==> src/rtl/commit_monitor.sv <==
`default_nettype none
// +----------------------------------------------------------------------------+
// | Module      : commit_monitor                                               |
// | Description : Retire-side PC sequencing checker, CPI counters and          |
// |               end-of-test / memory drain handshake for 1..4 retire lanes.  |
// | Revision    : 1.0 - initial release                                        |
// +----------------------------------------------------------------------------+
module commit_monitor #(
    parameter int unsigned           ADDR_WIDTH     = 32,
    parameter int unsigned           RETIRE_W       = 1,
    parameter int unsigned           CNT_WIDTH      = 32,
    parameter logic [ADDR_WIDTH-1:0] RESET_PC       = '0,
    parameter logic [ADDR_WIDTH-1:0] END_PC         = ADDR_WIDTH'(88),
    parameter int unsigned           TIMEOUT_CYCLES = 100000,
    parameter int unsigned           DRAIN_TIMEOUT  = 1024
) (
    input  logic                           clk_i,
    input  logic                           rst_i,
    input  logic [RETIRE_W-1:0]            commit_valid_i,
    input  logic [RETIRE_W*ADDR_WIDTH-1:0] commit_pc_i,
    input  logic [RETIRE_W*ADDR_WIDTH-1:0] commit_next_pc_i,
    input  logic                           mem_done_i,
    output logic                           finish_o,
    output logic [CNT_WIDTH-1:0]           cycle_count_o,
    output logic [CNT_WIDTH-1:0]           instr_count_o,
    output logic [ADDR_WIDTH-1:0]          last_pc_o,
    output logic                           seq_error_o,
    output logic [ADDR_WIDTH-1:0]          seq_error_pc_o,
    output logic                           timeout_o,
    output logic                           done_o,
    output logic                           pass_o
);

    localparam int unsigned c_LANE_W  = $clog2(RETIRE_W + 1);
    localparam int unsigned c_IDLE_W  = $clog2(TIMEOUT_CYCLES + 1);
    localparam int unsigned c_DRAIN_W = $clog2(DRAIN_TIMEOUT + 1);

    localparam logic [1:0] c_S_RUN   = 2'd0;
    localparam logic [1:0] c_S_DRAIN = 2'd1;
    localparam logic [1:0] c_S_DONE  = 2'd2;
    localparam logic [1:0] c_S_FAIL  = 2'd3;

    logic [1:0]            r_state;
    logic [ADDR_WIDTH-1:0] r_exp_pc;
    logic [ADDR_WIDTH-1:0] r_last_pc;
    logic [CNT_WIDTH-1:0]  r_cycle;
    logic [CNT_WIDTH-1:0]  r_instr;
    logic [c_IDLE_W-1:0]   r_idle;
    logic [c_DRAIN_W-1:0]  r_drain;
    logic                  r_finish;
    logic                  r_seq_error;
    logic [ADDR_WIDTH-1:0] r_seq_error_pc;
    logic                  r_timeout;
    logic                  r_done;

    logic [ADDR_WIDTH-1:0] w_pc      [RETIRE_W];
    logic [ADDR_WIDTH-1:0] w_next_pc [RETIRE_W];

    for (genvar g = 0; g < RETIRE_W; g++) begin : g_lane
        assign w_pc[g]      = commit_pc_i[g*ADDR_WIDTH +: ADDR_WIDTH];
        assign w_next_pc[g] = commit_next_pc_i[g*ADDR_WIDTH +: ADDR_WIDTH];
    end

    logic                  w_any_valid;
    logic                  w_ended;
    logic                  w_gap;
    logic                  w_err;
    logic [ADDR_WIDTH-1:0] w_err_pc;
    logic [c_LANE_W-1:0]   w_acc_cnt;
    logic [ADDR_WIDTH-1:0] w_exp_pc;
    logic [ADDR_WIDTH-1:0] w_last_pc;
    logic                  w_first_found;
    logic [ADDR_WIDTH-1:0] w_first_pc;
    logic [CNT_WIDTH:0]    w_instr_sum;
    logic [CNT_WIDTH-1:0]  w_instr_next;
    logic [CNT_WIDTH-1:0]  w_cycle_next;
    logic [c_IDLE_W-1:0]   w_idle_next;
    logic [c_DRAIN_W-1:0]  w_drain_next;

    assign w_any_valid = |commit_valid_i;

    // Walk lanes in retire order; lanes after a gap or after END_PC are rejected.
    always_comb begin
        w_ended       = 1'b0;
        w_gap         = 1'b0;
        w_err         = 1'b0;
        w_err_pc      = '0;
        w_acc_cnt     = '0;
        w_exp_pc      = r_exp_pc;
        w_last_pc     = r_last_pc;
        w_first_found = 1'b0;
        w_first_pc    = '0;
        for (int k = 0; k < RETIRE_W; k++) begin
            if (commit_valid_i[k]) begin
                if (!w_first_found) begin
                    w_first_pc    = w_pc[k];
                    w_first_found = 1'b1;
                end
                if (w_ended || w_gap) begin
                    if (!w_err) w_err_pc = w_pc[k];
                    w_err = 1'b1;
                end else begin
                    if (w_pc[k] != w_exp_pc) begin
                        if (!w_err) w_err_pc = w_pc[k];
                        w_err = 1'b1;
                    end
                    w_acc_cnt = w_acc_cnt + c_LANE_W'(1);
                    w_last_pc = w_pc[k];
                    w_exp_pc  = w_next_pc[k];
                    if (w_pc[k] == END_PC) w_ended = 1'b1;
                end
            end else begin
                w_gap = 1'b1;
            end
        end
    end

    assign w_instr_sum  = {1'b0, r_instr} + {{(CNT_WIDTH + 1 - c_LANE_W){1'b0}}, w_acc_cnt};
    assign w_instr_next = w_instr_sum[CNT_WIDTH] ? {CNT_WIDTH{1'b1}} : w_instr_sum[CNT_WIDTH-1:0];
    assign w_cycle_next = (&r_cycle) ? r_cycle : r_cycle + CNT_WIDTH'(1);
    assign w_idle_next  = r_idle + c_IDLE_W'(1);
    assign w_drain_next = r_drain + c_DRAIN_W'(1);

    always_ff @(posedge clk_i or posedge rst_i) begin
        if (rst_i) begin
            r_state        <= c_S_RUN;
            r_exp_pc       <= RESET_PC;
            r_last_pc      <= '0;
            r_cycle        <= '0;
            r_instr        <= '0;
            r_idle         <= '0;
            r_drain        <= '0;
            r_finish       <= 1'b0;
            r_seq_error    <= 1'b0;
            r_seq_error_pc <= '0;
            r_timeout      <= 1'b0;
            r_done         <= 1'b0;
        end else begin
            case (r_state)
                c_S_RUN: begin
                    r_cycle   <= w_cycle_next;
                    r_instr   <= w_instr_next;
                    r_exp_pc  <= w_exp_pc;
                    r_last_pc <= w_last_pc;
                    if (w_err && !r_seq_error) r_seq_error_pc <= w_err_pc;
                    if (w_err) r_seq_error <= 1'b1;
                    // A commit in the threshold cycle keeps the watchdog quiet.
                    if (w_ended) begin
                        r_state  <= c_S_DRAIN;
                        r_finish <= 1'b1;
                        r_drain  <= '0;
                    end else if (w_any_valid) begin
                        r_idle <= '0;
                    end else if (w_idle_next >= c_IDLE_W'(TIMEOUT_CYCLES)) begin
                        r_state   <= c_S_FAIL;
                        r_timeout <= 1'b1;
                        r_finish  <= 1'b1;
                        r_done    <= 1'b1;
                    end else begin
                        r_idle <= w_idle_next;
                    end
                end
                c_S_DRAIN: begin
                    if (w_any_valid && !r_seq_error) r_seq_error_pc <= w_first_pc;
                    if (w_any_valid) r_seq_error <= 1'b1;
                    if (mem_done_i) begin
                        r_state <= c_S_DONE;
                        r_done  <= 1'b1;
                    end else if (w_drain_next >= c_DRAIN_W'(DRAIN_TIMEOUT)) begin
                        r_state   <= c_S_FAIL;
                        r_timeout <= 1'b1;
                        r_done    <= 1'b1;
                    end else begin
                        r_drain <= w_drain_next;
                    end
                end
                default: begin
                    r_state <= r_state;
                end
            endcase
        end
    end

    assign finish_o       = r_finish;
    assign cycle_count_o  = r_cycle;
    assign instr_count_o  = r_instr;
    assign last_pc_o      = r_last_pc;
    assign seq_error_o    = r_seq_error;
    assign seq_error_pc_o = r_seq_error_pc;
    assign timeout_o      = r_timeout;
    assign done_o         = r_done;
    assign pass_o         = r_done & ~r_seq_error & ~r_timeout;

endmodule
`default_nettype wire

==> config.mk <==
export PLATFORM = asap7
export DESIGN_NAME = commit_monitor
export DESIGN_NICKNAME = d
export VERILOG_FILES = /design/src/rtl/commit_monitor.sv
export SDC_FILE = /design/constraint.sdc
export NUM_CORES = 1
export LEC_CHECK = 0
export BUFFER_PORTS_ARGS = -buffer_cell BUFx3_ASAP7_75t_R
export CAP_MARGIN = 20
export CORE_ASPECT_RATIO = 1.5
export CORE_MARGIN = 1
export CORE_UTILIZATION = 40
export CORNER = WC
export CTS_CLUSTER_DIAMETER = 40
export DETAILED_ROUTE_END_ITERATION = 12
export GPL_ROUTABILITY_DRIVEN = 1
export PLACE_DENSITY = 0.6
export SLEW_MARGIN = 20
export SYNTH_ARGS = -nofsm -noshare
export SYNTH_HDL_FRONTEND = slang
export SYNTH_SLANG_ARGS = --single-unit
==> constraint.sdc <==
# times in ps, capacitances in fF
create_clock -name clk_i -period 1230 [get_ports clk_i]
set_input_delay 61.5 -clock clk_i [delete_from_list [all_inputs] [get_ports clk_i]]
set_output_delay 61.5 -clock clk_i [all_outputs]
set_load 0.5 [all_outputs]
==> impl_metrics.env, run 1 <==
export IMPL_port_buffers=200
export IMPL_power_share_switching=0.284
export IMPL_slew_headroom=0.267
export IMPL_power_frac_clock=0.521
export IMPL_cp_max_fo=29
export IMPL_p_int_uw=205
export IMPL_synth_simple_area_share=0.186
export IMPL_cp_end_kind="flip-flop"
export IMPL_synthTopCellsByCount="194 x DFFASRHQNx1, 163 x INVx1, 84 x AO21x1"
export IMPL_avgSynthCellArea_sq_um=0.150
export IMPL_path_depth=6
export IMPL_tightest_slew_ps=234
export IMPL_yosysWarnings=1
export IMPL_wl_m2_mm=1.32
export IMPL_pwr_share_comb=0.107
export IMPL_maxSlewViolCount=0
export IMPL_final_area_sq_um=191
export IMPL_wl_mm=3.48
export IMPL_io_pins=201
export IMPL_synth_xor_area_share=0.0726
export IMPL_wire_per_inst_um=2.14
export IMPL_top_layer_used="M5"
export IMPL_fin_total_pwr_uw=290
export IMPL_rr_startpoint="r_state[1]"
export IMPL_grt_pass1_wl_mm=5.41
export IMPL_criticalPathCategory="reg2reg"
export IMPL_vias_per_cell=6.67
export IMPL_min_period_ps=665
export IMPL_antenna_left=0
export IMPL_seq_area_sq_um=73.5
export IMPL_slowest_stage="DFFASRHQNx1"
export IMPL_rrSetupSlack_ps=565
export IMPL_synth_comb_area_leader="simple AND/OR/NAND/NOR gates"
export IMPL_die_x_um=17.8
export IMPL_hold_viol_final=0
export IMPL_numCtsBuffers=17
export IMPL_grt_pass1_vias=9937
export IMPL_yosys_area_share_adder=0
export IMPL_cp_start_kind="flip-flop"
export IMPL_gp_congestion=0.572
export IMPL_hp_class="in2reg"
export IMPL_setup_tns_ps=0
export IMPL_p_leak_uw=2.21
export IMPL_synth_top_area_share=0.494
export IMPL_vias=10800
export IMPL_r2r_end="instr_count_o[12]"
export IMPL_numClockSinks=194
export IMPL_layout_drive_gt1_share=0.360
export IMPL_fillers=1937
export IMPL_clock_skew_final_ps=10.2
export IMPL_finalCritPeriodShare=0.541
export IMPL_slowest_delay_ps=128
export IMPL_overflow=0
export IMPL_path_clk_slew_ps=22
export IMPL_ys_flop_type="DFFASRHQNx1"
export IMPL_synth_cell_types=43
export IMPL_seq_area_frac_synth=0.494
export IMPL_power_frac_seq=0.371
export IMPL_finalNetCount=1506
export IMPL_power_density_mw_per_mm2=1520
export IMPL_worstPathCellList="NAND2x2 -> OR5x1 -> OR4x2 -> OR5x2 -> NOR2x2 -> OR2x4"
export IMPL_synth_cells=993
export IMPL_multi_input_area_sq_um=64.3
export IMPL_path_delay_family="simple AND/OR/NAND/NOR gates"
export IMPL_switchingPower_uw=82.2
export IMPL_drtIter0Drc=239
export IMPL_place_area_sq_um=177
export IMPL_cts_max_level=4
export IMPL_cts_root_buffer="BUFx8"
export IMPL_cts_resized=0
export IMPL_ys_top_cells_by_area="DFFASRHQNx1 49%, XNOR2x2 6.6%, AO21x1 4.9%"
export IMPL_yosysMostFrequentCell="DFFASRHQNx1"
export IMPL_synth_seq_cells=194
export IMPL_syn_to_final_growth_pct=28.0
export IMPL_placementRows=87
export IMPL_yosys_area_top_type="DFFASRHQNx1"
export IMPL_synthArstFlopShare=1.00
export IMPL_cp_arrival_ps=745
export IMPL_outcome="finished, final reports clean"
export IMPL_clockBufferDepth=2
export IMPL_dr_pass1_iters=4
export IMPL_synthesis_area_sq_um=149
export IMPL_wl_m4_um=333
export IMPL_reg2reg_depth=6
export IMPL_num_antenna_cells=0
export IMPL_grt_max_degree=73
export IMPL_cts_tree="done"
export IMPL_clock_latency_ps=117
export IMPL_routed_wl_m3_mm=1.75
export IMPL_max_cap_violations=0
export IMPL_ir_worst_vdd_mv=0.930
export IMPL_place_ws_ps=574
export IMPL_crit_path_end="instr_count_o[12]"
export IMPL_dp_hpwl_mm=2.59
export IMPL_grt_setup_unrepaired="no"
export IMPL_fin_ws_ps=565
export IMPL_core_area_sq_um=369
export IMPL_setup_violations_final=0
export IMPL_drc=0
export IMPL_synth_compound_gate_area_share=0.173
export IMPL_initial_utilization=0.403
export IMPL_die_height_um=25.6
export IMPL_track_usage=0.0935
export IMPL_critPathBufInv=0
export IMPL_critical_path_startpoint="r_state[1]"
export IMPL_worstPathRequired_ps=1310
export IMPL_fp_dieArea_sq_um=455
export IMPL_fmax_ghz=1.50
[cell type report]
class / instances / area share
clock inverter: 12 / 0.0122
sequential: 194 / 0.386
tie: 194 / 0.0445
clock buffer: 20 / 0.0311
timing repair buffer: 282 / 0.125
inverter: 163 / 0.0376
tap: 174 / 0.0266
multi-input combinational: 586 / 0.337
[per-layer routing]
layer / vias up / track usage
M4: 85 / 0.0327
M2: 6085 / 0.211
M5: 0 / 0.0209
M1: 4038 / -
M3: 625 / 0.192
M7: - / 0
M6: 0 / 0
[cell families after synthesis]
group                     Yosys count
AOI/OAI and AO/OA                 237
other                               1
DFF                               194
and+or+nand+nor                   282
buffers and inverters             212
xor gates and xnor gates           67
[layout by cell type (no fill, tap or decap), drive strengths merged, types with 22 or more instances in the layout]
| master | n |
|---|---|
| BUF | 302 |
| DFFASRHQN | 194 |
| TIEHI | 194 |
| INV | 170 |
| AO21 | 89 |
| OA21 | 70 |
| XNOR2 | 66 |
| NAND2 | 64 |
| OR4 | 48 |
| AND4 | 37 |
| OR3 | 37 |
| OR2 | 29 |
| NOR2 | 22 |
[sequential cells by signal, indices dropped and copies added (netlist names)]
signal and flops:
seq_error_o 1, timeout_o 1, r_exp_pc 32, r_state 2
seq_error_pc_o 32, done_o 1, r_idle 17, last_pc_o 32
instr_count_o 32, finish_o 1, cycle_count_o 32, r_drain 11
[timing repair]
item / in CTS / in global routing
setup buffers: 0 / 0
hold endpoints to repair: 129 / 5
hold buffers: 66 / 5
[power by group through the flow]
| stage | logic [uW] | clock network (uW) | registers [uW] |
|---|---|---|---|
| floorplan | 16.6 | 0 | 111 |
| global placement | 27.9 | 0 | 110 |
| detailed placement | 28.0 | 0 | 110 |
| CTS | 31.0 | 153 | 108 |
| global route | 33.0 | 158 | 108 |
| finish | 31.1 | 151 | 108 |
[worst min path at each step]
stage,from,endpoint,slack [ps],cells after the start
6_report,commit_next_pc_i[5],r_exp_pc[5],6,3
5_1_grt,commit_next_pc_i[2],r_exp_pc[2],0.4,3
4_1_cts,commit_next_pc_i[3],r_exp_pc[3],0.8,3
3_5_place_dp,finish_o,finish_o,82,1
3_3_place_gp,finish_o,finish_o,82,1
2_1_floorplan,commit_pc_i[0],last_pc_o[0],76,1
[worst reg2reg max path, stage by stage, from the launching register on]
cell,delay (ps)
DFFASRHQNx1,128
NAND2x2,53
OR5x1,87
OR4x2,91
OR5x2,103
NOR2x2,84
OR2x4,84
[per-stage QoR]
stage,hold WS (ps),std cells,utilization
CTS,0.767,1618,0.514
floorplan,76.3,1186,-
global placement,81.6,1520,0.479
global route,0.376,1625,0.516
detailed placement,81.8,1520,0.479
finish,6.01,1625,0.516
No activity file was read; power rests on OpenSTA's default activity.
==> inputs of run 2 (changes only) <==
clock period = 640 ps   (was 1230 ps; I/O delays follow)
==> impl_metrics.env, run 2 (synthesis gave the netlist of run 1 again) <==
export IMPL_syn_to_final_growth_pct=32.6
export IMPL_cts_resized=0
export IMPL_max_cap_violations=0
export IMPL_core_area_sq_um=369
export IMPL_cp_end_kind="flip-flop"
export IMPL_path_clk_slew_ps=21
export IMPL_cts_tree="done"
export IMPL_gp_congestion=0.578
export IMPL_fillers=2023
export IMPL_fp_dieArea_sq_um=455
export IMPL_path_delay_family="simple AND/OR/NAND/NOR gates"
export IMPL_ir_worst_vdd_mv=1.93
export IMPL_wire_per_inst_um=2.13
export IMPL_maxSlewViolCount=0
export IMPL_place_area_sq_um=178
export IMPL_vias=11500
export IMPL_initial_utilization=0.403
export IMPL_p_leak_uw=2.32
export IMPL_crit_path_end="instr_count_o[12]"
export IMPL_clockBufferDepth=2
export IMPL_min_period_ps=617
export IMPL_track_usage=0.0977
export IMPL_grt_setup_unrepaired="no"
export IMPL_grt_pass1_wl_mm=5.66
export IMPL_fin_total_pwr_uw=558
export IMPL_finalNetCount=1607
export IMPL_power_density_mw_per_mm2=2820
export IMPL_slowest_delay_ps=113
export IMPL_reg2reg_depth=6
export IMPL_cp_max_fo=29
export IMPL_finalCritPeriodShare=0.965
export IMPL_cts_max_level=4
export IMPL_mostFrequentLayoutCell="BUFx3"
export IMPL_vias_per_cell=6.67
export IMPL_num_antenna_cells=0
export IMPL_hp_class="in2reg"
export IMPL_drc=0
export IMPL_numClockSinks=194
export IMPL_path_depth=6
export IMPL_die_height_um=25.6
export IMPL_grt_max_degree=76
export IMPL_tightest_slew_ps=238
export IMPL_worstPathRequired_ps=721
export IMPL_antenna_left=0
export IMPL_wl_m2_mm=1.38
export IMPL_cts_root_buffer="BUFx8"
export IMPL_slew_headroom=0.257
export IMPL_port_buffers=200
export IMPL_outcome="finished, final reports clean"
export IMPL_slowest_stage="DFFASRHQNx1"
export IMPL_top_layer_used="M5"
export IMPL_routed_wl_m3_mm=1.83
export IMPL_overflow=0
export IMPL_setup_tns_ps=0
export IMPL_hold_viol_final=0
export IMPL_r2r_end="instr_count_o[12]"
export IMPL_worstHoldPathCells=4
export IMPL_wl_mm=3.68
export IMPL_dp_hpwl_mm=2.62
export IMPL_mostFrequentLayoutCells="201 x BUFx3, 194 x DFFASRHQNx1, 194 x TIEHIx1"
export IMPL_rr_startpoint="instr_count_o[1]"
export IMPL_grt_pass1_vias=10500
export IMPL_layout_drive_gt1_share=0.401
export IMPL_setup_violations_final=0
export IMPL_final_area_sq_um=197
export IMPL_clock_skew_final_ps=10.8
export IMPL_critical_path_startpoint="instr_count_o[1]"
export IMPL_cp_arrival_ps=698
export IMPL_cp_start_kind="flip-flop"
export IMPL_critPathBufInv=0
export IMPL_drtIter0Drc=236
export IMPL_criticalPathCategory="reg2reg"
export IMPL_die_x_um=17.8
export IMPL_rrSetupSlack_ps=23
export IMPL_io_pins=201
export IMPL_dr_pass1_iters=4
export IMPL_clock_latency_ps=118
export IMPL_wl_m4_um=346
export IMPL_fmax_ghz=1.62
export IMPL_placementRows=87
export IMPL_worstPathCellList="OR4x1 -> OR3x1 -> OR4x2 -> OR5x2 -> NOR2x2 -> OR2x4"
export IMPL_numCtsBuffers=17
## run 2: changes by cell type in the layout (fill, tap and decap cells not counted), sizes merged
cell / previous run / this run
BUF: 302 / 402
INV: 170 / 173
CKINVDC: 5 / 3
## run 2: timing repair
| item | CTS | global route |
|---|---|---|
| setup buffers | 0 | 0 |
| hold endpoints to repair | 187 | 10 |
| hold buffers | 151 | 10 |
## run 2: worst min path at each step
stage / to / start
final: r_drain[0] / mem_done_i
after global routing: r_exp_pc[30] / commit_next_pc_i[30]
after CTS: r_exp_pc[10] / commit_next_pc_i[10]
after detailed placement: r_exp_pc[9] / commit_next_pc_i[9]
after global placement: r_exp_pc[20] / commit_next_pc_i[20]
after floorplan: last_pc_o[0] / commit_pc_i[0]
## run 2: layout make-up
class                   instances  area, sq um  area share
flip-flops and latches        194         73.5       0.372
multi-input cells             586         64.3       0.326
repair buffers                383         31.1       0.158
tie cells                     194         8.49      0.0430
inverters                     163         7.20      0.0365
clock buffers                  19         5.72      0.0289
well taps                     174         5.07      0.0257
clock inverters                13         2.01      0.0102
## run 2: report_power, final
part | internal (uW) | switching, uW
logic | 31.4 | 32.1
registers | 202 | 3.92
clock network | 161 | 125
## run 2: metal layers
| layer | global-route usage | vias to the layer above |
|---|---|---|
| M7 | 0 | - |
| M6 | 0 | 0 |
| M5 | 0.0270 | 0 |
| M4 | 0.0325 | 119 |
| M3 | 0.199 | 706 |
| M2 | 0.220 | 6455 |
| M1 | - | 4241 |
## run 2: worst reg2reg max path: stages (launching register included)
cell and delay, ps:
DFFASRHQNx1 113, OR4x1 73, OR3x1 56, OR4x2 74, OR5x2 99, NOR2x2 87
OR2x4 82
## run 2: metrics by stage
| step | instances | util | hold WS, ps | worst slack (ps) |
|---|---|---|---|---|
| 6_report | 1726 | 0.535 | 3.96 | 22.6 |
| 5_1_grt | 1726 | 0.535 | 0.685 | 15.3 |
| 4_1_cts | 1716 | 0.533 | 0.0549 | 22.3 |
| 3_5_place_dp | 1533 | 0.482 | 70.6 | 27.8 |
| 3_3_place_gp | 1533 | 0.482 | 70.4 | 31.9 |
| 2_1_floorplan | 1186 | - | 46.8 | 69.9 |
==> inputs of run 3 (changes only) <==
PLACE_DENSITY = 0.69   (was 0.6)
==> impl_metrics.env, run 3 (synthesis gave the netlist of run 1 again) <==
export IMPL_cts_root_buffer="BUFx8"
export IMPL_drc=0
export IMPL_placementRows=87
export IMPL_p_leak_uw=2.32
export IMPL_overflow=0
export IMPL_hp_class="in2async"
export IMPL_outcome="finished, final reports clean"
export IMPL_antenna_left=0
export IMPL_setup_tns_ps=0
export IMPL_clock_latency_ps=118
export IMPL_mostFrequentLayoutCells="204 x BUFx3, 194 x DFFASRHQNx1, 194 x TIEHIx1"
export IMPL_numClockSinks=194
export IMPL_clockBufferDepth=2
export IMPL_vias=11500
export IMPL_cts_setup_buffers=0
export IMPL_num_antenna_cells=0
export IMPL_dp_hpwl_mm=2.62
export IMPL_vias_per_cell=6.67
export IMPL_track_usage=0.0971
export IMPL_drtIter0Drc=333
export IMPL_die_x_um=17.8
export IMPL_layout_drive_gt1_share=0.398
export IMPL_mostFrequentLayoutCell="BUFx3"
export IMPL_seq_area_sq_um=73.5
export IMPL_cts_tree="done"
export IMPL_fmax_ghz=1.61
export IMPL_finalNetCount=1599
export IMPL_cp_max_fo=29
export IMPL_max_cap_violations=0
export IMPL_cp_arrival_ps=700
export IMPL_cts_max_level=4
export IMPL_syn_to_final_growth_pct=32.4
export IMPL_die_height_um=25.6
export IMPL_worstPathRequired_ps=719
export IMPL_finalNonFillerCells=1718
export IMPL_fillers=1853
export IMPL_dr_pass1_iters=4
export IMPL_port_buffers=200
export IMPL_criticalPathCategory="reg2reg"
export IMPL_grt_pass1_wl_mm=5.69
export IMPL_setup_violations_final=0
export IMPL_grt_pass1_vias=10700
export IMPL_core_area_sq_um=369
export IMPL_cp_start_kind="flip-flop"
export IMPL_clock_skew_final_ps=10.1
export IMPL_maxSlewViolCount=0
export IMPL_grt_max_degree=90
export IMPL_initial_utilization=0.403
export IMPL_cp_end_kind="flip-flop"
export IMPL_ir_worst_vdd_mv=2.11
export IMPL_wire_per_inst_um=2.10
export IMPL_tightest_slew_ps=208
export IMPL_rr_startpoint="instr_count_o[1]"
export IMPL_path_clk_slew_ps=22
export IMPL_hold_viol_final=0
export IMPL_critical_path_startpoint="instr_count_o[1]"
export IMPL_grt_setup_unrepaired="no"
export IMPL_gp_congestion=0.573
export IMPL_wl_mm=3.62
export IMPL_min_period_ps=621
export IMPL_finalCritPeriodShare=0.970
export IMPL_fp_dieArea_sq_um=455
export IMPL_numCtsBuffers=17
export IMPL_slew_headroom=0.350
export IMPL_multi_input_area_sq_um=64.3
export IMPL_power_density_mw_per_mm2=2860
export IMPL_dp_cells=1532
export IMPL_cts_resized=0
export IMPL_io_pins=201
run 3: cell types whose count changed in the layout (fill, tap and decap cells not counted), sizes merged:
| cell | delta |
|---|---|
| BUF | -3 |
| INV | -3 |
| CKINVDC | -2 |
run 3: path summary, 6_finish.rpt:
check                      cells past startpoint  slack (ps)                end
setup / recovery                               6          19  instr_count_o[12]
max in group asynchronous                      8         390       r_exp_pc[17]
setup reg to reg                               6          19  instr_count_o[12]
hold reg to reg                                1          80           finish_o
min in group clk_i                             4           2       r_exp_pc[25]
hold / removal                                 5           1  cycle_count_o[17]
run 3: area by class of cell:
| cell class | count | share of cell area |
|---|---|---|
| Multi-Input combinational cell | 586 | 0.326 |
| Clock buffer | 24 | 0.0334 |
| Tie cell | 194 | 0.0430 |
| Sequential cell | 194 | 0.373 |
| Inverter | 163 | 0.0365 |
| Timing Repair Buffer | 375 | 0.157 |
| Clock inverter | 8 | 0.00495 |
| Tap cell | 174 | 0.0257 |
run 3: metal layers:
layer	routed length, um	track usage	vias to the layer above	share of wire
M1	-	-	4226	-
M4	419	0.0326	108	0.12
M2	1260	0.216	6334	0.35
M6	0	0	0	0
M3	1820	0.202	799	0.50
M7	0	0	-	0
M5	111	0.0237	0	0.031
run 3: timing repair:
| item | CTS | global route |
|---|---|---|
| setup endpoints to repair | 0 | 0 |
| endpoints found under the hold margin | 189 | 12 |
| hold buffers | 148 | 4 |
run 3: where the power goes:
group / internal [uW] / leakage, uW / switching, uW
registers: 202 / 0.461 / 3.53
logic: 31.9 / 1.71 / 32.3
clock network: 176 / 0.154 / 115
total: 410 / 2.32 / 151
run 3: critical path: stages, from the launching register on:
cell	delay, ps
DFFASRHQNx1	114
OR4x1	71
OR3x1	57
OR4x2	74
OR5x2	98
NOR2x2	85
OR2x4	79
run 3: stage by stage:
step	instance area [sq um]	hold WS, ps	setup slack [ps]	total power (uW)	util
after floorplan	157	46.8	69.9	242	-
after global placement	178	70.5	38.1	263	0.482
after detailed placement	178	70.6	29.7	263	0.482
after CTS	196	0.0354	22.6	564	0.531
after global routing	197	-0.0954	6.42	579	0.534
final	197	0.998	18.9	564	0.534
